This design was run with modified .lib files in place of the original ASAP7 PDK's. Gate delays, capacitances and power were changed (see the excerpt below), so these are not the results of the original ASAP7. The PDK's .lef, .gds and wire RC files are unchanged.

## src/rtl/sap1_controller.sv

```systemverilog
// SAP-1 control sequencer: a one-hot T1..T6 ring counter with combinational
// microcode decode of the IR opcode into every datapath strobe.
module sap1_controller #(
  parameter logic [3:0] OP_LDA = 4'b0000,
  parameter logic [3:0] OP_ADD = 4'b0001,
  parameter logic [3:0] OP_SUB = 4'b0010,
  parameter logic [3:0] OP_OUT = 4'b1110,
  parameter logic [3:0] OP_HLT = 4'b1111
) (
  input  logic       clk,
  input  logic       rst,
  input  logic       run,
  input  logic [3:0] opcode,
  output logic [5:0] t_state,
  output logic       cp,
  output logic       ep,
  output logic       lm,
  output logic       ce,
  output logic       li,
  output logic       ei,
  output logic       la,
  output logic       ea,
  output logic       su,
  output logic       eu,
  output logic       lb,
  output logic       lo,
  output logic       bus_sel,
  output logic       hlt
);

  typedef enum logic [5:0] {
    T1 = 6'b000001,
    T2 = 6'b000010,
    T3 = 6'b000100,
    T4 = 6'b001000,
    T5 = 6'b010000,
    T6 = 6'b100000
  } tstate_e;

  tstate_e state_q, state_d;
  logic    halt_q, halt_d;

  always_ff @(posedge clk or posedge rst) begin
    if (rst) begin
      state_q <= T1;
      halt_q  <= 1'b0;
    end else begin
      state_q <= state_d;
      halt_q  <= halt_d;
    end
  end

  // A HLT seen in T4 latches the halt flag instead of advancing, freezing the ring at T4.
  always_comb begin
    state_d = state_q;
    halt_d  = halt_q;
    if (run && !halt_q) begin
      if (state_q == T4 && opcode == OP_HLT) begin
        halt_d = 1'b1;
      end else begin
        case (state_q)
          T1:      state_d = T2;
          T2:      state_d = T3;
          T3:      state_d = T4;
          T4:      state_d = T5;
          T5:      state_d = T6;
          T6:      state_d = T1;
          default: state_d = T1;
        endcase
      end
    end
  end

  always_comb begin
    cp      = 1'b0;
    ep      = 1'b0;
    lm      = 1'b0;
    ce      = 1'b0;
    li      = 1'b0;
    ei      = 1'b0;
    la      = 1'b0;
    ea      = 1'b0;
    su      = 1'b0;
    eu      = 1'b0;
    lb      = 1'b0;
    lo      = 1'b0;
    bus_sel = 1'b0;
    if (!halt_q) begin
      case (state_q)
        T1: begin
          ep = 1'b1;
          lm = 1'b1;
        end
        T2: cp = 1'b1;
        T3: begin
          ce = 1'b1;
          li = 1'b1;
        end
        T4: begin
          case (opcode)
            OP_LDA, OP_ADD, OP_SUB: begin
              ei = 1'b1;
              lm = 1'b1;
            end
            OP_OUT: begin
              ea      = 1'b1;
              lo      = 1'b1;
              bus_sel = 1'b1;
            end
            default: ;
          endcase
        end
        T5: begin
          case (opcode)
            OP_LDA: begin
              ce = 1'b1;
              la = 1'b1;
            end
            OP_ADD, OP_SUB: begin
              ce = 1'b1;
              lb = 1'b1;
            end
            default: ;
          endcase
        end
        T6: begin
          // ADD and SUB share the ALU write-back; only the subtract select differs.
          case (opcode)
            OP_ADD: begin
              eu = 1'b1;
              la = 1'b1;
            end
            OP_SUB: begin
              eu = 1'b1;
              la = 1'b1;
              su = 1'b1;
            end
            default: ;
          endcase
        end
        default: ;
      endcase
    end
  end

  assign t_state = state_q;
  assign hlt     = halt_q;

endmodule
```

## config.mk

```make
export PLATFORM = asap7
export DESIGN_NAME = sap1_controller
export DESIGN_NICKNAME = d
export VERILOG_FILES = /design/src/rtl/sap1_controller.sv
export SDC_FILE = /design/constraint.sdc
export NUM_CORES = 1
export LEC_CHECK = 0
export ABC_CLOCK_PERIOD_IN_PS = 200
export BC_NLDM_LIB_FILES = /design/modified/asap7sc7p5t_AO_RVT_FF_nldm_211120.lib /design/modified/asap7sc7p5t_INVBUF_RVT_FF_nldm_220122.lib /design/modified/asap7sc7p5t_OA_RVT_FF_nldm_211120.lib /design/modified/asap7sc7p5t_SIMPLE_RVT_FF_nldm_211120.lib /design/modified/asap7sc7p5t_SEQ_RVT_FF_nldm_220123.lib
export BUFFER_PORTS_ARGS = -buffer_cell BUFx2_ASAP7_75t_R
export CAP_MARGIN = 5
export CORE_UTILIZATION = 48
export CORNER = BC
export DETAILED_ROUTE_END_ITERATION = 12
export GPL_TIMING_DRIVEN = 0
export PLACE_DENSITY = 0.76
export SLEW_MARGIN = 20
export SYNTH_ARGS = -nofsm -noshare
export SYNTH_HDL_FRONTEND = slang
export SYNTH_SLANG_ARGS = --single-unit
```

## constraint.sdc

```tcl
# times in ps, capacitances in fF
create_clock -name clk -period 200 [get_ports clk]
set_clock_uncertainty 10 [all_clocks]
set_input_delay 40 -clock clk [delete_from_list [all_inputs] [get_ports clk]]
set_output_delay 40 -clock clk [all_outputs]
set_load 5 [all_outputs]
```

## asap7_excerpts/config.mk

```make
# Excerpt of asap7/config.mk
# The design's config.mk overrides what is set with ?=.
export DONT_USE_CELLS          = *x1p*_ASAP7* *xp*_ASAP7*
export DONT_USE_CELLS          += SDF* ICG*
export IO_PLACER_H             ?= M4
export IO_PLACER_V             ?= M5
export PLACE_DENSITY ?= 0.60
export MIN_ROUTING_LAYER       ?= M2
export MIN_CLK_ROUTING_LAYER   ?= M4
export MAX_ROUTING_LAYER       ?= M7
```

## asap7_excerpts/tech.lef

```lef
# Excerpt of asap7/lef/asap7_tech_1x_201209.lef
LAYER M2
  TYPE ROUTING ;
  DIRECTION HORIZONTAL ;
  WIDTH 0.018 ;
  PITCH 0.045 0.036 ;
END M2
LAYER M3
  TYPE ROUTING ;
  DIRECTION VERTICAL ;
  PITCH 0.036 ;
  WIDTH 0.018 ;
END M3
LAYER M4
  TYPE ROUTING ;
  DIRECTION HORIZONTAL ;
  PITCH 0.048 ;
  WIDTH 0.024 ;
END M4
LAYER M5
  TYPE ROUTING ;
  DIRECTION VERTICAL ;
  PITCH 0.048 ;
  WIDTH 0.024 ;
END M5
LAYER M6
  TYPE ROUTING ;
  DIRECTION HORIZONTAL ;
  PITCH 0.064 ;
  WIDTH 0.032 ;
END M6
LAYER M7
  TYPE ROUTING ;
  DIRECTION VERTICAL ;
  PITCH 0.064 ;
  WIDTH 0.032 ;
  TYPE ROUTING ;
  DIRECTION VERTICAL ;
END M7
# Excerpt of asap7/lef/asap7sc7p5t_28_R_1x_220121a.lef
SITE asap7sc7p5t
  CLASS CORE ;
  SIZE 0.054 BY 0.270 ;
END asap7sc7p5t
```

## asap7_excerpts/setRC.tcl

```tcl
# Excerpt of asap7/setRC.tcl
# Resistance in kohm and capacitance in fF, per um of wire. Final timing uses extracted values instead.
set_layer_rc -layer M2 -resistance 4.62311E-02 -capacitance 1.84542E-01
set_layer_rc -layer M3 -resistance 3.63251E-02 -capacitance 1.53955E-01
set_layer_rc -layer M4 -resistance 2.03083E-02 -capacitance 1.89434E-01
set_layer_rc -layer M5 -resistance 1.93005E-02 -capacitance 1.71593E-01
set_layer_rc -layer M6 -resistance 1.18619E-02 -capacitance 1.76146E-01
set_layer_rc -layer M7 -resistance 1.25311E-02 -capacitance 1.47030E-01
set_wire_rc -signal -resistance 3.23151E-02 -capacitance 1.73323E-01
set_wire_rc -clock -resistance 5.13971E-02 -capacitance 1.44549E-01
```

## asap7_excerpts/modified/cells.lib

```liberty
/* modified .lib (not the original values) */
/* An excerpt, not the whole library; the values are the modified ones that the flow read. Cells:
   for some kinds of gate, the type with the most total area after synthesis of run 1. Some cells of
   the worst setup path after layout of run 1 are included. Delay tables are given for some arcs of
   that path, cut to the rows and columns near its slews and loads. Where several tables fit an
   arc's edges, the slowest sets its delay; tables that set no delay on this path are left out. The
   other tables are samples, cut to their first index points. Units and nominal conditions, the same
   in each file, are given once. Other cells, attributes and tables are omitted. */
/* /design/modified/asap7sc7p5t_AO_RVT_FF_nldm_211120.lib (modified) */
library (asap7sc7p5t_AO_RVT_FF_nldm_211120) {
  delay_model : table_lookup;
  capacitive_load_unit (1,ff);
  leakage_power_unit : "1pW";
  time_unit : "1ps";
  voltage_unit : "1V";
  input_threshold_pct_fall : 50;
  input_threshold_pct_rise : 50;
  nom_voltage : 0.77;
  output_threshold_pct_fall : 50;
  output_threshold_pct_rise : 50;
  slew_lower_threshold_pct_fall : 10;
  slew_lower_threshold_pct_rise : 10;
  slew_upper_threshold_pct_fall : 90;
  slew_upper_threshold_pct_rise : 90;
  lu_table_template (delay_template_7x7_x1) {
    variable_1 : input_net_transition;
    variable_2 : total_output_net_capacitance;
  }
  cell (AO32x1_ASAP7_75t_R) {
    area : 0.11664;
    leakage_power () {
      value : 83.4808;
    }
    pin (Y) {
      direction : output;
      function : "(A1 * A2 * A3) + (B1 * B2)";
      timing () {
        related_pin : "A1";
        timing_sense : positive_unate;
        timing_type : combinational;
        cell_rise (delay_template_7x7_x1) {
          index_1 ("5, 10, 20");
          index_2 ("0.72, 1.44, 2.88");
          values ( \
            "10.0385, 11.6405, 14.3695", \
            "10.849, 12.4475, 15.1813", \
            "12.4786, 14.0744, 16.8125" \
          );
        }
      }
    }
    pin (A1) {
      direction : input;
      capacitance : 0.605967;
      rise_capacitance : 0.600626;
      fall_capacitance : 0.605967;
    }
    pin (A2) {
      direction : input;
      capacitance : 0.512013;
      rise_capacitance : 0.512013;
      fall_capacitance : 0.508363;
    }
    pin (A3) {
      direction : input;
      capacitance : 0.564018;
      rise_capacitance : 0.564018;
      fall_capacitance : 0.560077;
    }
    pin (B1) {
      direction : input;
      capacitance : 0.529641;
      rise_capacitance : 0.528823;
      fall_capacitance : 0.529641;
    }
    pin (B2) {
      direction : input;
      capacitance : 0.482967;
      rise_capacitance : 0.482967;
      fall_capacitance : 0.477371;
    }
  }
}
/* /design/modified/asap7sc7p5t_INVBUF_RVT_FF_nldm_220122.lib (modified) */
library (asap7sc7p5t_INVBUF_RVT_FF_nldm_211120) {
  lu_table_template (delay_template_7x7_x1) {
    variable_1 : input_net_transition;
    variable_2 : total_output_net_capacitance;
  }
  cell (BUFx6f_ASAP7_75t_R) {
    area : 0.1458;
    leakage_power () {
      value : 234.837;
    }
    pin (Y) {
      direction : output;
      function : "A";
      timing () {
        related_pin : "A";
        timing_sense : positive_unate;
        timing_type : combinational;
        cell_rise (delay_template_7x7_x1) {
          index_1 ("10, 20");
          index_2 ("2.88, 5.76, 11.52, 23.04");
          values ( \
            "11.6072, 13.1452, 15.7951, 20.7028", \
            "13.9143, 15.4701, 18.1315, 23.0689" \
          );
        }
      }
    }
    pin (A) {
      direction : input;
      capacitance : 1.5598;
      rise_capacitance : 1.5598;
      fall_capacitance : 1.55566;
    }
  }
  cell (INVx1_ASAP7_75t_R) {
    area : 0.04374;
    leakage_power () {
      value : 37.8348;
    }
    pin (Y) {
      direction : output;
      function : "!A";
      timing () {
        related_pin : "A";
        timing_sense : negative_unate;
        timing_type : combinational;
        cell_rise (delay_template_7x7_x1) {
          index_1 ("5, 10, 20");
          index_2 ("0.72, 1.44");
          values ( \
            "3.39772, 4.68966", \
            "4.36463, 5.78979", \
            "5.73298, 7.62604" \
          );
        }
      }
    }
    pin (A) {
      direction : input;
      capacitance : 0.64953;
      rise_capacitance : 0.649494;
      fall_capacitance : 0.64953;
    }
  }
}
/* /design/modified/asap7sc7p5t_OA_RVT_FF_nldm_211120.lib (modified) */
library (asap7sc7p5t_OA_RVT_FF_nldm_211120) {
  lu_table_template (delay_template_7x7_x1) {
    variable_1 : input_net_transition;
    variable_2 : total_output_net_capacitance;
  }
  power_lut_template (power_template_7x7_x1) {
    variable_1 : input_transition_time;
    variable_2 : total_output_net_capacitance;
  }
  cell (OA21x2_ASAP7_75t_R) {
    area : 0.10206;
    leakage_power () {
      value : 129.048;
    }
    pin (Y) {
      direction : output;
      function : "(A1 * B) + (A2 * B)";
      timing () {
        related_pin : "A1";
        timing_sense : positive_unate;
        timing_type : combinational;
        cell_rise (delay_template_7x7_x1) {
          index_1 ("5, 10");
          index_2 ("1.44, 2.88, 5.76");
          values ( \
            "16.2535, 18.8833, 23.3879", \
            "17.7722, 20.4027, 24.9038" \
          );
        }
      }
      timing () {
        related_pin : "B";
        timing_sense : positive_unate;
        timing_type : combinational;
        when : "(A1 * !A2)";
        cell_rise (delay_template_7x7_x1) {
          index_1 ("5, 10");
          index_2 ("1.44, 2.88, 5.76");
          values ( \
            "16.7072, 19.3346, 23.8447", \
            "17.6529, 20.2786, 24.789" \
          );
        }
      }
      internal_power () {
        related_pin : "B";
        when : "(!A1 * A2)";
        rise_power (power_template_7x7_x1) {
          index_1 ("5, 10, 20");
          index_2 ("1.44, 2.88, 5.76");
          values ( \
            "0.428934, 0.448784, 0.470904", \
            "0.417278, 0.435811, 0.459107", \
            "0.407883, 0.421145, 0.429314" \
          );
        }
      }
    }
    pin (A1) {
      direction : input;
      capacitance : 0.717294;
      rise_capacitance : 0.707739;
      fall_capacitance : 0.717294;
    }
    pin (A2) {
      direction : input;
      capacitance : 0.752248;
      rise_capacitance : 0.752248;
      fall_capacitance : 0.752168;
    }
    pin (B) {
      direction : input;
      capacitance : 0.738132;
      rise_capacitance : 0.738132;
      fall_capacitance : 0.729932;
    }
  }
}
/* /design/modified/asap7sc7p5t_SIMPLE_RVT_FF_nldm_211120.lib (modified) */
library (asap7sc7p5t_SIMPLE_RVT_FF_nldm_250407) {
  lu_table_template (delay_template_7x7) {
    variable_1 : input_net_transition;
    variable_2 : total_output_net_capacitance;
  }
  power_lut_template (power_template_7x7) {
    variable_1 : input_transition_time;
    variable_2 : total_output_net_capacitance;
  }
  cell (AND3x1_ASAP7_75t_R) {
    area : 0.08748;
    cell_leakage_power : 50.941;
    leakage_power () {
      value : 50.941;
    }
    pin (Y) {
      direction : output;
      function : "(A * B * C)";
      internal_power () {
        related_pin : "C";
        rise_power (power_template_7x7) {
          index_1 ("5, 10");
          index_2 ("0.72, 1.44, 2.88");
          values ( \
            "0.525081, 0.539341, 0.556548", \
            "0.509598, 0.523704, 0.540965" \
          );
        }
      }
    }
    pin (A) {
      direction : input;
      capacitance : 0.594523;
      rise_capacitance : 0.593704;
      fall_capacitance : 0.594523;
    }
    pin (B) {
      direction : input;
      capacitance : 0.557327;
      rise_capacitance : 0.557327;
      fall_capacitance : 0.547161;
    }
    pin (C) {
      direction : input;
      capacitance : 0.587329;
      rise_capacitance : 0.587329;
      fall_capacitance : 0.576465;
    }
  }
  cell (AND3x4_ASAP7_75t_R) {
    area : 0.20412;
    pin (Y) {
      direction : output;
      function : "(A * B * C)";
      timing () {
        related_pin : "A";
        timing_sense : positive_unate;
        timing_type : combinational;
        cell_rise (delay_template_7x7) {
          index_1 ("5, 10, 20, 40");
          index_2 ("2.88, 5.76");
          values ( \
            "14.3689, 16.6128", \
            "15.4098, 17.6527", \
            "17.5134, 19.7471", \
            "20.5556, 22.8369" \
          );
        }
      }
    }
    pin (A) {
      direction : input;
      capacitance : 0.987587;
      rise_capacitance : 0.985739;
      fall_capacitance : 0.987587;
    }
    pin (B) {
      direction : input;
      capacitance : 0.947046;
      rise_capacitance : 0.947046;
      fall_capacitance : 0.917671;
    }
    pin (C) {
      direction : input;
      capacitance : 0.979333;
      rise_capacitance : 0.979333;
      fall_capacitance : 0.948948;
    }
  }
  cell (AND4x2_ASAP7_75t_R) {
    area : 0.11664;
    pin (Y) {
      direction : output;
      function : "(A * B * C * D)";
      timing () {
        related_pin : "B";
        timing_sense : positive_unate;
        timing_type : combinational;
        cell_rise (delay_template_7x7) {
          index_1 ("5, 10, 20");
          index_2 ("1.44, 2.88");
          values ( \
            "19.066, 21.5485", \
            "19.7816, 22.2685", \
            "21.3108, 23.793" \
          );
        }
      }
    }
    pin (A) {
      direction : input;
      capacitance : 0.597732;
      rise_capacitance : 0.596749;
      fall_capacitance : 0.597732;
    }
    pin (B) {
      direction : input;
      capacitance : 0.558414;
      rise_capacitance : 0.558414;
      fall_capacitance : 0.548472;
    }
    pin (C) {
      direction : input;
      capacitance : 0.556344;
      rise_capacitance : 0.556344;
      fall_capacitance : 0.546079;
    }
    pin (D) {
      direction : input;
      capacitance : 0.572479;
      rise_capacitance : 0.572479;
      fall_capacitance : 0.561353;
    }
  }
  cell (NAND2x1_ASAP7_75t_R) {
    area : 0.08748;
    cell_leakage_power : 94.1994;
    leakage_power () {
      value : 94.1994;
    }
    pin (Y) {
      direction : output;
      function : "(!A) + (!B)";
      timing () {
        related_pin : "A";
        timing_sense : negative_unate;
        timing_type : combinational;
        cell_rise (delay_template_7x7) {
          index_1 ("5, 10, 20");
          index_2 ("0.72, 1.44, 2.88");
          values ( \
            "6.1264, 7.70819, 10.7829", \
            "7.42124, 9.01248, 12.1082", \
            "9.7125, 11.6058, 14.8236" \
          );
        }
      }
    }
    pin (A) {
      direction : input;
      capacitance : 1.23004;
      rise_capacitance : 1.23004;
      fall_capacitance : 1.19165;
    }
    pin (B) {
      direction : input;
      capacitance : 1.23183;
      rise_capacitance : 1.22999;
      fall_capacitance : 1.23183;
    }
  }
  cell (NOR2x1_ASAP7_75t_R) {
    area : 0.08748;
    cell_leakage_power : 79.3601;
    leakage_power () {
      value : 79.3601;
    }
    pin (Y) {
      direction : output;
      function : "(!A * !B)";
      timing () {
        related_pin : "A";
        timing_sense : negative_unate;
        timing_type : combinational;
        cell_rise (delay_template_7x7) {
          index_1 ("5, 10");
          index_2 ("0.72, 1.44, 2.88");
          values ( \
            "4.59917, 5.87965, 8.38411", \
            "5.42528, 6.74663, 9.26362" \
          );
        }
      }
    }
    pin (A) {
      direction : input;
      capacitance : 1.41627;
      rise_capacitance : 1.36858;
      fall_capacitance : 1.41627;
    }
    pin (B) {
      direction : input;
      capacitance : 1.43545;
      rise_capacitance : 1.43545;
      fall_capacitance : 1.4329;
    }
  }
  cell (OR2x2_ASAP7_75t_R) {
    area : 0.08748;
    cell_leakage_power : 87.5752;
    leakage_power () {
      value : 87.5752;
    }
    pin (Y) {
      direction : output;
      function : "(A) + (B)";
      timing () {
        related_pin : "A";
        timing_sense : positive_unate;
        timing_type : combinational;
        cell_rise (delay_template_7x7) {
          index_1 ("5, 10, 20");
          index_2 ("1.44, 2.88, 5.76");
          values ( \
            "11.1413, 12.9784, 16.2171", \
            "12.3586, 14.191, 17.4357", \
            "14.653, 16.4853, 19.7214" \
          );
        }
      }
    }
    pin (A) {
      direction : input;
      capacitance : 0.706166;
      rise_capacitance : 0.690659;
      fall_capacitance : 0.706166;
    }
    pin (B) {
      direction : input;
      capacitance : 0.703612;
      rise_capacitance : 0.703612;
      fall_capacitance : 0.702909;
    }
  }
  cell (TIEHIx1_ASAP7_75t_R) {
    area : 0.04374;
    cell_leakage_power : 0.838901;
    leakage_power () {
      value : 0.838901;
    }
    pin (H) {
      direction : output;
      function : "1";
    }
  }
  cell (XOR2x2_ASAP7_75t_R) {
    area : 0.16038;
    cell_leakage_power : 264.97;
    leakage_power () {
      value : 264.97;
    }
    pin (Y) {
      direction : output;
      function : "(A * !B) + (!A * B)";
      timing () {
        related_pin : "A";
        timing_sense : non_unate;
        timing_type : combinational;
        cell_rise (delay_template_7x7) {
          index_1 ("5, 10");
          index_2 ("1.44, 2.88, 5.76");
          values ( \
            "23.9403, 26.6197, 31.1807", \
            "25.461, 28.1447, 32.7048" \
          );
        }
      }
    }
    pin (A) {
      direction : input;
      capacitance : 1.23482;
      rise_capacitance : 1.13921;
      fall_capacitance : 1.23482;
    }
    pin (B) {
      direction : input;
      capacitance : 1.34136;
      rise_capacitance : 1.34136;
      fall_capacitance : 1.33325;
    }
  }
}
/* /design/modified/asap7sc7p5t_SEQ_RVT_FF_nldm_220123.lib (modified) */
library (asap7sc7p5t_SEQ_RVT_FF_nldm_220123) {
  lu_table_template (delay_template_7x7) {
    variable_1 : input_net_transition;
    variable_2 : total_output_net_capacitance;
  }
  power_lut_template (passive_power_template_7x1) {
    variable_1 : input_transition_time;
  }
  cell (DFFASRHQNx1_ASAP7_75t_R) {
    area : 0.37908;
    leakage_power () {
      value : 152.537;
    }
    pin (QN) {
      direction : output;
      function : "IQN";
      timing () {
        related_pin : "CLK";
        timing_sense : non_unate;
        timing_type : rising_edge;
        cell_rise (delay_template_7x7) {
          index_1 ("5, 10, 20");
          index_2 ("0.72, 1.44, 2.88, 5.76");
          values ( \
            "28.8162, 31.5711, 36.1182, 43.6671", \
            "29.998, 32.7608, 37.3101, 44.8573", \
            "32.1101, 34.8732, 39.4221, 46.9717" \
          );
        }
      }
    }
    pin (CLK) {
      direction : input;
      capacitance : 0.513215;
      rise_capacitance : 0.513215;
      fall_capacitance : 0.513017;
      internal_power () {
        when : "(!D * !RESETN * !SETN * !QN)";
        rise_power (passive_power_template_7x1) {
          index_1 ("5, 10");
          values ( \
            "0.371295, 0.365923" \
          );
        }
      }
    }
    pin (D) {
      direction : input;
      capacitance : 0.635898;
      rise_capacitance : 0.635898;
      fall_capacitance : 0.632921;
    }
    pin (RESETN) {
      direction : input;
      capacitance : 0.818967;
      rise_capacitance : 0.818967;
      fall_capacitance : 0.816309;
    }
    pin (SETN) {
      direction : input;
      capacitance : 1.18775;
      rise_capacitance : 1.18535;
      fall_capacitance : 1.18775;
    }
    ff (IQN,IQNN) {
      clear : "!SETN";
      clocked_on : "CLK";
      next_state : "!D";
      preset : "!RESETN";
    }
  }
}
```

# results with the modified .lib
# Word-level counts from Yosys, hierarchy flattened
# Index checks and enable logic that the tools add are counted.
word_totals:
  ff_bits: 7
  input_bits: 7
  wordCells: 49
classes:
  n_eq_ne: 10
  n_mux: 28
  bitwise: 1
  n_reduce_logical: 8
op_table:
  columns: ["operator", "count"]
  rows:
  - ["6-bit case mux with 5 select lines", 1]
  - ["1-bit 2-to-1 mux", 24]
  - ["4-bit equality test (second input constant)", 2]
  - ["6-bit by 1-bit equality test with 1-bit output (second input constant)", 1]
  - ["6-bit by 2-bit equality test with 1-bit output (second input constant)", 1]
  - ["6-bit by 3-bit equality test with 1-bit output (second input constant)", 1]
  - ["6-bit by 4-bit equality test with 1-bit output (second input constant)", 1]
  - ["6-bit by 5-bit equality test with 1-bit output (second input constant)", 1]
  - ["6-bit equality test (second input constant)", 1]
  - ["1-bit case mux with 2 select lines", 3]
  - ["4-bit by 1-bit equality test with 1-bit output (second input constant)", 1]
  - ["4-bit by 2-bit equality test with 1-bit output (second input constant)", 1]
  - ["4-bit zero test", 1]
  - ["2-bit AND reduction", 2]
  - ["3-bit OR reduction", 1]
  - ["1-bit logical AND", 2]
  - ["2-bit OR reduction", 1]
  - ["1-bit zero test", 1]
  - ["1-bit inverter", 1]

# Longest topological paths before layout
# Gate-level depths: netlist of run 1.
depth:
  ltp_word: 5
  mapped_depth: 7
  ltp_nobuf: 5

# Worst setup path before layout of run 1
# No wires, ideal clock.
synth_path:
  path_type: "reg-to-output"
  start: "reg state_q[4] (netlist: t_state[4])"
  end: "out ea"
  arrival_time_ps: 139.7
  path_slack_ps: 10.3
  path_stages_with_launch: 6
  cell_sequence: "DFFASRHQNx1 > BUFx6f > AND4x1 > AND3x2 > AND5x1 > BUFx2"
synth_between:
  elab_chain_len: 3
synth_rtl:
  columns: ["item", "line_no", "rtl"]
  rows:
  - ["start, declared", "40", "tstate_e state_q, state_d;"]
  - ["start signal, assigned", "48", "state_q <= state_d;"]
  - ["6-bit by 4-bit equality test with 1-bit output", null, null]
  - ["1-bit 2-to-1 mux (2 in series)", null, null]
  - ["end, declared", "22", "output logic ea,"]
# No other way between the ends.

# Final worst setup path of run 1
layout_path:
  start: "reg state_q[3] (netlist: t_state[3])"
  end: "out la"
layout_between:
  elab_chain_len: 3
layout_rtl:
  columns: ["item", "line_no", "rtl"]
  rows:
  - ["6-bit equality test / 6-bit by 5-bit equality test with 1-bit output (equally long branches)", "89", "case (state_q)"]
  - ["1-bit case mux with 2 select lines *", "89", null]
  - ["1-bit 2-to-1 mux *", "88", "if (!halt_q) begin"]
  - ["end, declared", "21", "output logic la,"]
# Mark *: on every way between the ends. The rest lies on a longest branch, timed or not.

# Cells and area after synthesis of run 1, for the excerpt's cell types
synth_cell_usage:
  columns: ["cell_type", "count", "area_um2"]
  rows:
  - ["DFFASRHQNx1", 7, 2.654]
  - ["OA21x2", 8, 0.816]
  - ["AND3x1", 9, 0.787]
  - ["NAND2x1", 7, 0.612]
  - ["BUFx6f", 3, 0.437]
  - ["INVx1", 10, 0.437]
  - ["AND4x2", 2, 0.233]
  - ["NOR2x1", 2, 0.175]
  - ["OR2x2", 2, 0.175]
  - ["XOR2x2", 1, 0.160]
  - ["AO32x1", 1, 0.117]
  - ["TIEHIx1", 1, 0.044]
  - ["other types (10)", 21, 2.158]
  - ["all cells", 74, 8.806]

# Cell delays on the worst setup path of the routed design of run 1
# Loads are pin plus wire capacitance. Wire resistance can move a delay away from a plain table lookup.
layout_launch:
  path_type: "reg-to-output"
  launch_clk_at_ps: 24.8
layout_path_arcs:
  columns: ["cell_type", "pins", "edges", "wire_delay_in_ps", "input_transition_ps", "output_load_fF", "cell_delay_ps"]
  rows:
  - ["DFFASRHQNx1", "CLK->QN", "rise->rise", 0.0, 9.6, 1.71, 33.5]
  - ["BUFx6f", "A->Y", "rise->rise", 0.2, 15.8, 6.28, 14.5]
  - ["AND4x2", "B->Y", "rise->rise", 0.6, 9.4, 2.02, 20.6]
  - ["AND3x4", "A->Y", "rise->rise", 0.2, 10.7, 2.29, 15.0]
  - ["OA21x2", "B->Y", "rise->rise", 0.3, 7.4, 0.83, 16.0]
  - ["OA21x2", "A1->Y", "rise->rise", 0.1, 7.1, 1.79, 17.5]
  - ["BUFx6f", "A->Y", "rise->rise", 0.2, 10.2, 5.16, 12.7]
layout_capture:
  arrival_time_ps: 156.5
  t_required_ps: 150.0
  path_slack_ps: -6.5

# results with the modified .lib
==> results of run 1 <==
## critical path, stage by stage, from the launching register on
cell         delay [ps]
DFFASRHQNx1          33
BUFx6f               14
AND4x2               21
AND3x4               15
OA21x2               16
OA21x2               17
BUFx6f               13
## repair_timing
| action | CTS | global route |
|---|---|---|
| hold buffers | 0 | 0 |
| pin swaps | 5 | 4 |
| setup buffers | 10 | 6 |
| endpoints found under the setup margin | 7 | 7 |
| gates resized for setup | 16 | 3 |
## synth_stat cells (all sizes together)
library cell	instances
AND2	5
AND3	10
AND4	5
AND5	4
AO21	2
AO32	1
BUF	5
DFFASRHQN	7
INV	10
NAND2	7
NOR2	2
NOR3	1
OA21	8
OA211	2
OAI21	1
OR2	2
TIEHI	1
XOR2	1
## cells by family (layout without fill, tap and decap cells)
kind of cell / count (synthesis) / in the layout
DFF: 7 / 7
other: 1 / 7
xor gates and xnor gates: 1 / 1
buffers and inverters: 15 / 61
AOI/OAI and AO/OA: 14 / 14
and+or+nand+nor: 36 / 36
## registers in the layout, summed over array words and instances (netlist names)
name     cells
hlt          1
t_state      6
## final timing paths
kind | start | end | slack (ps) | depth (start not counted)
max | t_state[3]$_DFFE_PP0P_ | la | -7 | 6
min in group clk | run | hlt$_DFFE_PP0P_ | 25 | 3
max reg2reg | t_state[4]$_DFFE_PP0P_ | t_state[0]$_DFFE_PP1P_ | 30 | 9
min reg2reg | t_state[5]$_DFFE_PP0P_ | t_state[5]$_DFFE_PP0P_ | 39 | 2
max in group asynchronous | rst | t_state[0]$_DFFE_PP1P_ | 152 | 2
min | rst | t_state[5]$_DFFE_PP0P_ | 10 | 2
## cell type report
class | count | area share [%]
Buffer | 5 | 4.24
Clock buffer | 3 | 1.52
Clock inverter | 1 | 0.303
Inverter | 10 | 3.03
Multi-Input combinational cell | 51 | 38.8
Sequential cell | 7 | 18.4
Tap cell | 30 | 6.06
Tie cell | 7 | 2.12
Timing Repair Buffer | 42 | 25.6
## metal layers
layer,track usage (%),routed length [um],vias up
M7,0,0,-
M3,15.1,117,75
M1,-,-,353
M5,2.74,8,0
M4,4.02,36,13
M6,0,0,0
M2,13.8,77,486
## where the power goes
part           internal (mW)  switching [mW]
logic                 0.0671          0.0423
clock network         0.0372          0.0201
registers             0.0497         0.00585
## stage by stage
stage	TNS (ps)	utilization [%]
floorplan	0	-
global placement	0	69.4
detailed placement	0	69.4
CTS	-15.5	81.3
global route	-26.6	84.6
finish	-12.6	84.6
==> impl_metrics.toml, run 1 <==
[status]
outcome = "finished, violations left"
violations = "negative setup slack"

[power_and_ir_drop]
p_leak_nw = 9.07
power_uw = 222
powerDensity_nw_per_um2 = 15400
ir_drop_v = 0.00493

[final_layout]
multi_input_area_um2 = 5.60
mostFrequentLayoutCells = "BUFx2, BUFx3, INVx1"
stdcell_count = 156
n_fill_cell = 92
area.sequential_um2 = 2.65
postLayoutCellArea_um2 = 14.4
drive_gt1_share_pct = 59.5
nets = 134
final_common_cell = "BUFx2"
syn2layout_area_growth_pct = 63.9
diodes = 0

[sta]
setup_viol = 3
setup_slack_ps = -6.51
rsz0062_at_grt = "yes"
hold_ws_ps = 10.2
fin_crit_sh_pct = 103
slew_violations = 0
tightest_slew_ps = 32.7
hold_viol = 0
final.min_clock_period_ps = 207
slew_headroom_pct = 89.8
max_freq_mhz = 4840

[floorplanning]
io_pins = 27
num_rows = 15
dieArea_um2 = 39.5
dieWidth_um = 6.28
initial_core_util_pct = 51.6
die_y_um = 6.28
core-area_um2 = 17.1

[logic_synthesis]
synth_top_area_cell = "DFFASRHQNx1"
yosys.area_share.simple_pct = 39.2
synthAdderAreaFrac_pct = 0
synth_top_area_share_pct = 30.1
synth_area_um2 = 8.81
synth-seq-area-share_pct = 30.1
synth.area.top_cells = "DFFASRHQNx1, OA21x2, AND3x1, NAND2x1, AND5x1"
synth_xor_area_share_pct = 1.82
ys_warn_count = 1
ys_ff_latch = 7
syn_inst = 74
synth-compound-area-share_pct = 16.7
yosysUniqueCellTypes = 22
synth_comb_area_leader = "simple AND/OR/NAND/NOR gates"
post_synth.cell_area_avg_um2 = 0.119

[grt]
grt_pass1_vias = 849
gr-usage-all-layers_pct = 7.31
grt_max_degree = 10
grt_pass1_wl_um = 383
grt_remaining_overflow = 0

[placed_design]
dp.cells = 136
place_congestion = 0.532
dp_hpwl_um = 156
io_buffers = 26
pre_cts_ws_ps = 6.51
dpl_cell_area_um2 = 11.8

[worst_setup_path]
start_kind = "flop"
worstSetupEndpointType = "output port"
crit_fanout = 7
path_class = "reg2out"
cp.required_ps = 150
cp_data_arrival_time_ps = 157

[clock_network]
h-tree-depth = 1
cts_root_buf = "BUFx2"
cts.clk_slew.worst_paths_ps = 10
clkSinkCount = 7
clock_latency_ps = 25
cts_tree = "done"
clk_path_buf_depth = 2
numCtsBuffers = 3

[job]
maxCapViolCount = 0

[worst_hold_path]
hp-class = "in2async"

[route]
drt_first_pass_iters = 2
final_antenna_net_count = 0
dr_total_vias = 927
viasPerCell = 5.94
routed_wl_um = 240
drc = 0
wl_per_cell_um = 1.54
drtIter0Drc = 6
(Power assumes the default switching activity.)
==> run 2: changes to the inputs <==
Settings changed: CORE_UTILIZATION 48 to 40, PLACE_DENSITY 0.76 to 0.65.
# results with the modified .lib
==> run 2 against run 1 <==
Compared with the run above:
- the run still ends with negative setup slack unresolved
- setup slack improved by 0.86 ps
- total power fell by 4.1%
- critical path depth did not move
- via count fell by 11%
==> impl_metrics.toml, run 2 (synthesis results as in run 1) <==
[clock_network]
cts_root_buf = "BUFx2"
cts.clk_slew.worst_paths_ps = 10
cts_tree = "done"
clock_latency_ps = 25
numCtsBuffers = 3
h-tree-depth = 1
holdBufCountCts = 0
clk_path_buf_depth = 2
clkSinkCount = 7

[floorplanning]
die_y_um = 6.69
io_pins = 27
num_rows = 17
core-area_um2 = 21.3
initial_core_util_pct = 41.3
dieWidth_um = 6.69
dieArea_um2 = 44.8

[job]
maxCapViolCount = 0

[worst_setup_path]
start_kind = "flop"
cpMaxStageDelayCell = "DFFASRHQNx1"
worstReg2RegEnd = "t_state[1]$_DFFE_PP0P_"
worst_path_largest_cell_delay_ps = 33
path_class = "reg2out"
r2r-start = "t_state[2]$_DFFE_PP0P_"
cp_data_arrival_time_ps = 156
cp.required_ps = 150
r2r_slack_ps = 44
crit_fanout = 8
worstSetupEndpointType = "output port"
r2r_cells = 7
cpLargestDelayFamily = "simple AND/OR/NAND/NOR gates"
crit_chain = "BUFx6f, AND4x2, AND3x4, OA21x2, OA21x2, BUFx6f"
cp_num_buf_inv = 2

[grt]
grt_remaining_overflow = 0
gr-usage-all-layers_pct = 6.54
grt_pass1_vias = 845
grt_pass1_wl_um = 365
grt_max_degree = 10

[sta]
hold_viol = 0
setup_slack_ps = -5.65
tightest_slew_ps = 32.7
final.min_clock_period_ps = 206
max_freq_mhz = 4860
fin_crit_sh_pct = 103
rsz0062_at_grt = "yes"
hold_ws_ps = 9.73
slew_headroom_pct = 89.8
setup_viol = 1
slew_violations = 0

[status]
violations = "negative setup slack"
outcome = "finished, violations left"

[route]
routed-wl-m3_um = 105
dr_total_vias = 829
final_antenna_net_count = 0
routed_wl_um = 223
drc = 0
m2Wirelength_um = 80
drt_first_pass_iters = 3
wl_per_cell_um = 1.42
drtIter0Drc = 7
wl_m4_um = 23
viasPerCell = 5.28

[final_layout]
mostFrequentLayoutCells = "BUFx2, BUFx3, INVx1"
postLayoutCoreUtil_pct = 66.5
nets = 131
largest_reg_flops = 6
n_fill_cell = 147
final_common_cell = "BUFx2"
diodes = 0
syn2layout_area_growth_pct = 60.9
drive_gt1_share_pct = 58.5

[worst_hold_path]
hp-class = "in2async"

[placed_design]
dp_hpwl_um = 162
place_congestion = 0.522
io_buffers = 26

[power_and_ir_drop]
powerDensity_nw_per_um2 = 15100
ir_drop_v = 0.00541
p_leak_nw = 8.77
run 2: cell count changes in the layout (fill, tap and decap cells not counted):
| cell | previous run | this run |
|---|---|---|
| BUFx3 | 20 | 16 |
| BUFx2 | 22 | 24 |
| BUFx6f | 8 | 6 |
| BUFx4f | 0 | 1 |
run 2: worst reg2reg max path, delay by kind of cell, from the launching register on:
kind | cells | stage delay [ps]
flops | 1 | 40
compound gates | 2 | 27
simple gates | 2 | 24
buf+inv | 3 | 45
run 2: repair_timing:
item | 4_1_cts | 5_1_grt
pin swaps | 4 | 4
endpoints found under the setup margin | 7 | 7
resized for setup | 15 | 3
setup buffers | 8 | 6
run 2: layout make-up:
cell class,instances,area [um2],area share [%]
Timing Repair Buffer,40,3.46,24.4
Sequential cell,7,2.65,18.7
Clock inverter,1,0.0437,0.309
Clock buffer,3,0.219,1.54
Inverter,10,0.437,3.09
Tie cell,7,0.306,2.16
Buffer,4,0.467,3.29
Tap cell,34,0.991,7.00
Multi-Input combinational cell,51,5.60,39.5
run 2: worst max-delay path by stage:
stage / startpoint / to / slack (ps) / cells past startpoint
5_1_grt: t_state[3]$_DFFE_PP0P_ / la / -9 / 6
2_1_floorplan: t_state[4]$_DFFE_PP0P_ / ea / 10 / 5
3_5_place_dp: t_state[4]$_DFFE_PP0P_ / lo / 8 / 6
6_report: t_state[3]$_DFFE_PP0P_ / la / -6 / 6
3_3_place_gp: t_state[4]$_DFFE_PP0P_ / lo / 7 / 6
4_1_cts: t_state[3]$_DFFE_PP0P_ / la / -6 / 6
run 2: routing by layer:
metal,track usage [%],part of all wire [%],up-vias
M1,-,-,347
M2,12.1,36,420
M3,13.2,47,49
M4,2.82,10,13
M5,4.08,5.8,0
M6,0,0,0
M7,0,0,-
run 2: stage by stage:
step	total power, mW	instance area, um2	setup WS (ps)	TNS [ps]	std cells
after floorplan	0.116	9.07	10.3	0	80
after global placement	0.136	12.0	7.02	0	140
after detailed placement	0.136	12.0	7.69	0	140
after CTS	0.209	13.7	-5.82	-14.0	152
after global routing	0.219	14.2	-9.00	-16.6	157
final	0.213	14.2	-5.65	-5.65	157
run 2: power by group:
part / internal, mW / total (mW) / leakage (nW) / switching [mW]
Clock: 0.0373 / 0.0573 / 0.136 / 0.0201
Combinational: 0.0606 / 0.100 / 7.99 / 0.0398
Sequential: 0.0497 / 0.0556 / 0.638 / 0.00586
Total: 0.148 / 0.213 / 8.77 / 0.0657
==> run 3: changes to the inputs <==
Settings changed: CORE_ASPECT_RATIO set to 0.9, CTS_BUF_LIST set to BUFx2_ASAP7_75t_R BUFx4_ASAP7_75t_R BUFx8_ASAP7_75t_R.
# results with the modified .lib
==> run 3 against run 2 <==
Compared with the run above:
- the run still ends with negative setup slack unresolved
- total power up 0.81%
- highest routed layer unchanged
- non-clock buffer count up 1
- sequential power about the same
- fmax up 0.22%
- combinational power about the same
- clock power down 1%
- setup slack better by 0.45 ps
- via count up 7.7%
- wire length up 1.8%
- worst hold slack better by 1.2 ps
- sequential share of layout area about the same
==> impl_metrics.toml, run 3 (synthesis results as in run 1) <==
[sta]
fin_crit_sh_pct = 103
setup_viol = 1
tightest_slew_ps = 32.1
rsz0062_at_grt = "yes"
final.min_clock_period_ps = 205
setup_slack_ps = -5.20
hold_ws_ps = 10.9
hold_viol = 0
slew_headroom_pct = 90.0
setup_tns_ps = -5.20
max_freq_mhz = 4870
slew_violations = 0

[placed_design]
io_buffers = 26
place_congestion = 0.528
dp_hpwl_um = 160

[final_layout]
mostFrequentLayoutCells = "BUFx2, BUFx3, INVx1"
syn2layout_area_growth_pct = 61.1
postLayoutCoreUtil_pct = 66.8
diodes = 0
largest_reg_flops = 6
n_fill_cell = 115
final_common_cell = "BUFx2"
nets = 132
drive_gt1_share_pct = 58.9

[clock_network]
clk_path_buf_depth = 2
cts_tree = "done"
clkSinkCount = 7
holdBufCountCts = 0
numCtsBuffers = 3
clock_latency_ps = 25
cts_root_buf = "BUFx2"
h-tree-depth = 1
cts.clk_slew.worst_paths_ps = 9

[route]
routed-wl-m3_um = 105
routed_wl_um = 227
viasPerCell = 5.72
wl_per_cell_um = 1.46
wl_m4_um = 29
dr_total_vias = 893
final_antenna_net_count = 0
drc = 0
drt_first_pass_iters = 2
m2Wirelength_um = 82
drtIter0Drc = 25

[worst_setup_path]
r2r_cells = 7
path_class = "reg2out"
worstReg2RegEnd = "t_state[0]$_DFFE_PP1P_"
r2r-start = "t_state[4]$_DFFE_PP0P_"
start_kind = "flop"
worstSetupEndpointType = "output port"
cp_num_buf_inv = 2
r2r_slack_ps = 42
cpLargestDelayFamily = "simple AND/OR/NAND/NOR gates"
cp_data_arrival_time_ps = 155
worst_path_largest_cell_delay_ps = 33
cp.required_ps = 150
cpMaxStageDelayCell = "DFFASRHQNx1"
crit_fanout = 7
crit_chain = "BUFx6f, AND4x2, AND3x4, OA21x2, OA21x2, BUFx6f"

[status]
outcome = "finished, violations left"
violations = "negative setup slack"

[grt]
grt_pass1_wl_um = 363
gr-usage-all-layers_pct = 6.23
grt_pass1_vias = 808
grt_max_degree = 10
grt_remaining_overflow = 0

[floorplanning]
io_pins = 27
num_rows = 16
dieWidth_um = 6.95
die_y_um = 6.45
dieArea_um2 = 44.8
initial_core_util_pct = 41.5
core-area_um2 = 21.2

[job]
maxCapViolCount = 0

[power_and_ir_drop]
powerDensity_nw_per_um2 = 15200
power_uw = 215
ir_drop_v = 0.00605
p_leak_nw = 8.78

[worst_hold_path]
hp-class = "in2async"
run 3: changes by cell type in the layout (fill, tap and decap cells not counted), sizes merged:
| cell | delta |
|---|---|
| BUF | +1 |
run 3: how the worst max path moves through the flow:
stage | end | slack, ps | from | depth (start not counted)
2_1_floorplan | ea | 10 | t_state[4]$_DFFE_PP0P_ | 5
3_3_place_gp | lo | 7 | t_state[1]$_DFFE_PP0P_ | 5
3_5_place_dp | lo | 7 | t_state[1]$_DFFE_PP0P_ | 5
4_1_cts | la | -5 | t_state[3]$_DFFE_PP0P_ | 6
5_1_grt | la | -9 | t_state[3]$_DFFE_PP0P_ | 6
6_report | la | -5 | t_state[3]$_DFFE_PP0P_ | 6
run 3: area by class of cell:
cell class	instances	area, um2	share of cell area, %
Multi-Input combinational cell	51	5.60	39.5
Clock inverter	1	0.0437	0.308
Clock buffer	3	0.219	1.54
Buffer	4	0.467	3.29
Tie cell	7	0.306	2.16
Inverter	10	0.437	3.08
Sequential cell	7	2.65	18.7
Tap cell	32	0.933	6.58
Timing Repair Buffer	41	3.53	24.9
run 3: timing repair:
action	CTS	global route
setup buffers	8	7
pin swaps	3	4
endpoints found under the setup margin	7	7
resized for setup	15	3
run 3: per-stage QoR:
step	cell area [um2]	instances	worst slack, ps
after global placement	11.9	138	6.96
final	14.2	156	-5.20
after CTS	13.6	150	-4.54
after detailed placement	11.9	138	7.25
after floorplan	9.07	80	10.3
after global routing	14.2	156	-9.10
run 3: routing by layer:
layer | vias to the layer above | global-route usage [%] | share of wire (%)
M1 | 349 | - | -
M2 | 459 | 12.7 | 36
M3 | 74 | 11.9 | 46
M4 | 11 | 3.30 | 13
M5 | 0 | 2.87 | 4.0
M6 | 0 | 0 | 0
M7 | - | 0 | 0
run 3: worst register-to-register path, stage delays in order (launching register included):
cell and delay (ps):
DFFASRHQNx1 39, BUFx3 19, BUFx3 13, XOR2x2 23, AND4x1 19, NOR2x1 6, AO21x1 9, OA21x2 16
run 3: power breakdown:
part / internal [mW] / switching, mW
combinational: 0.0624 / 0.0405
sequential: 0.0497 / 0.00569
clock: 0.0372 / 0.0195
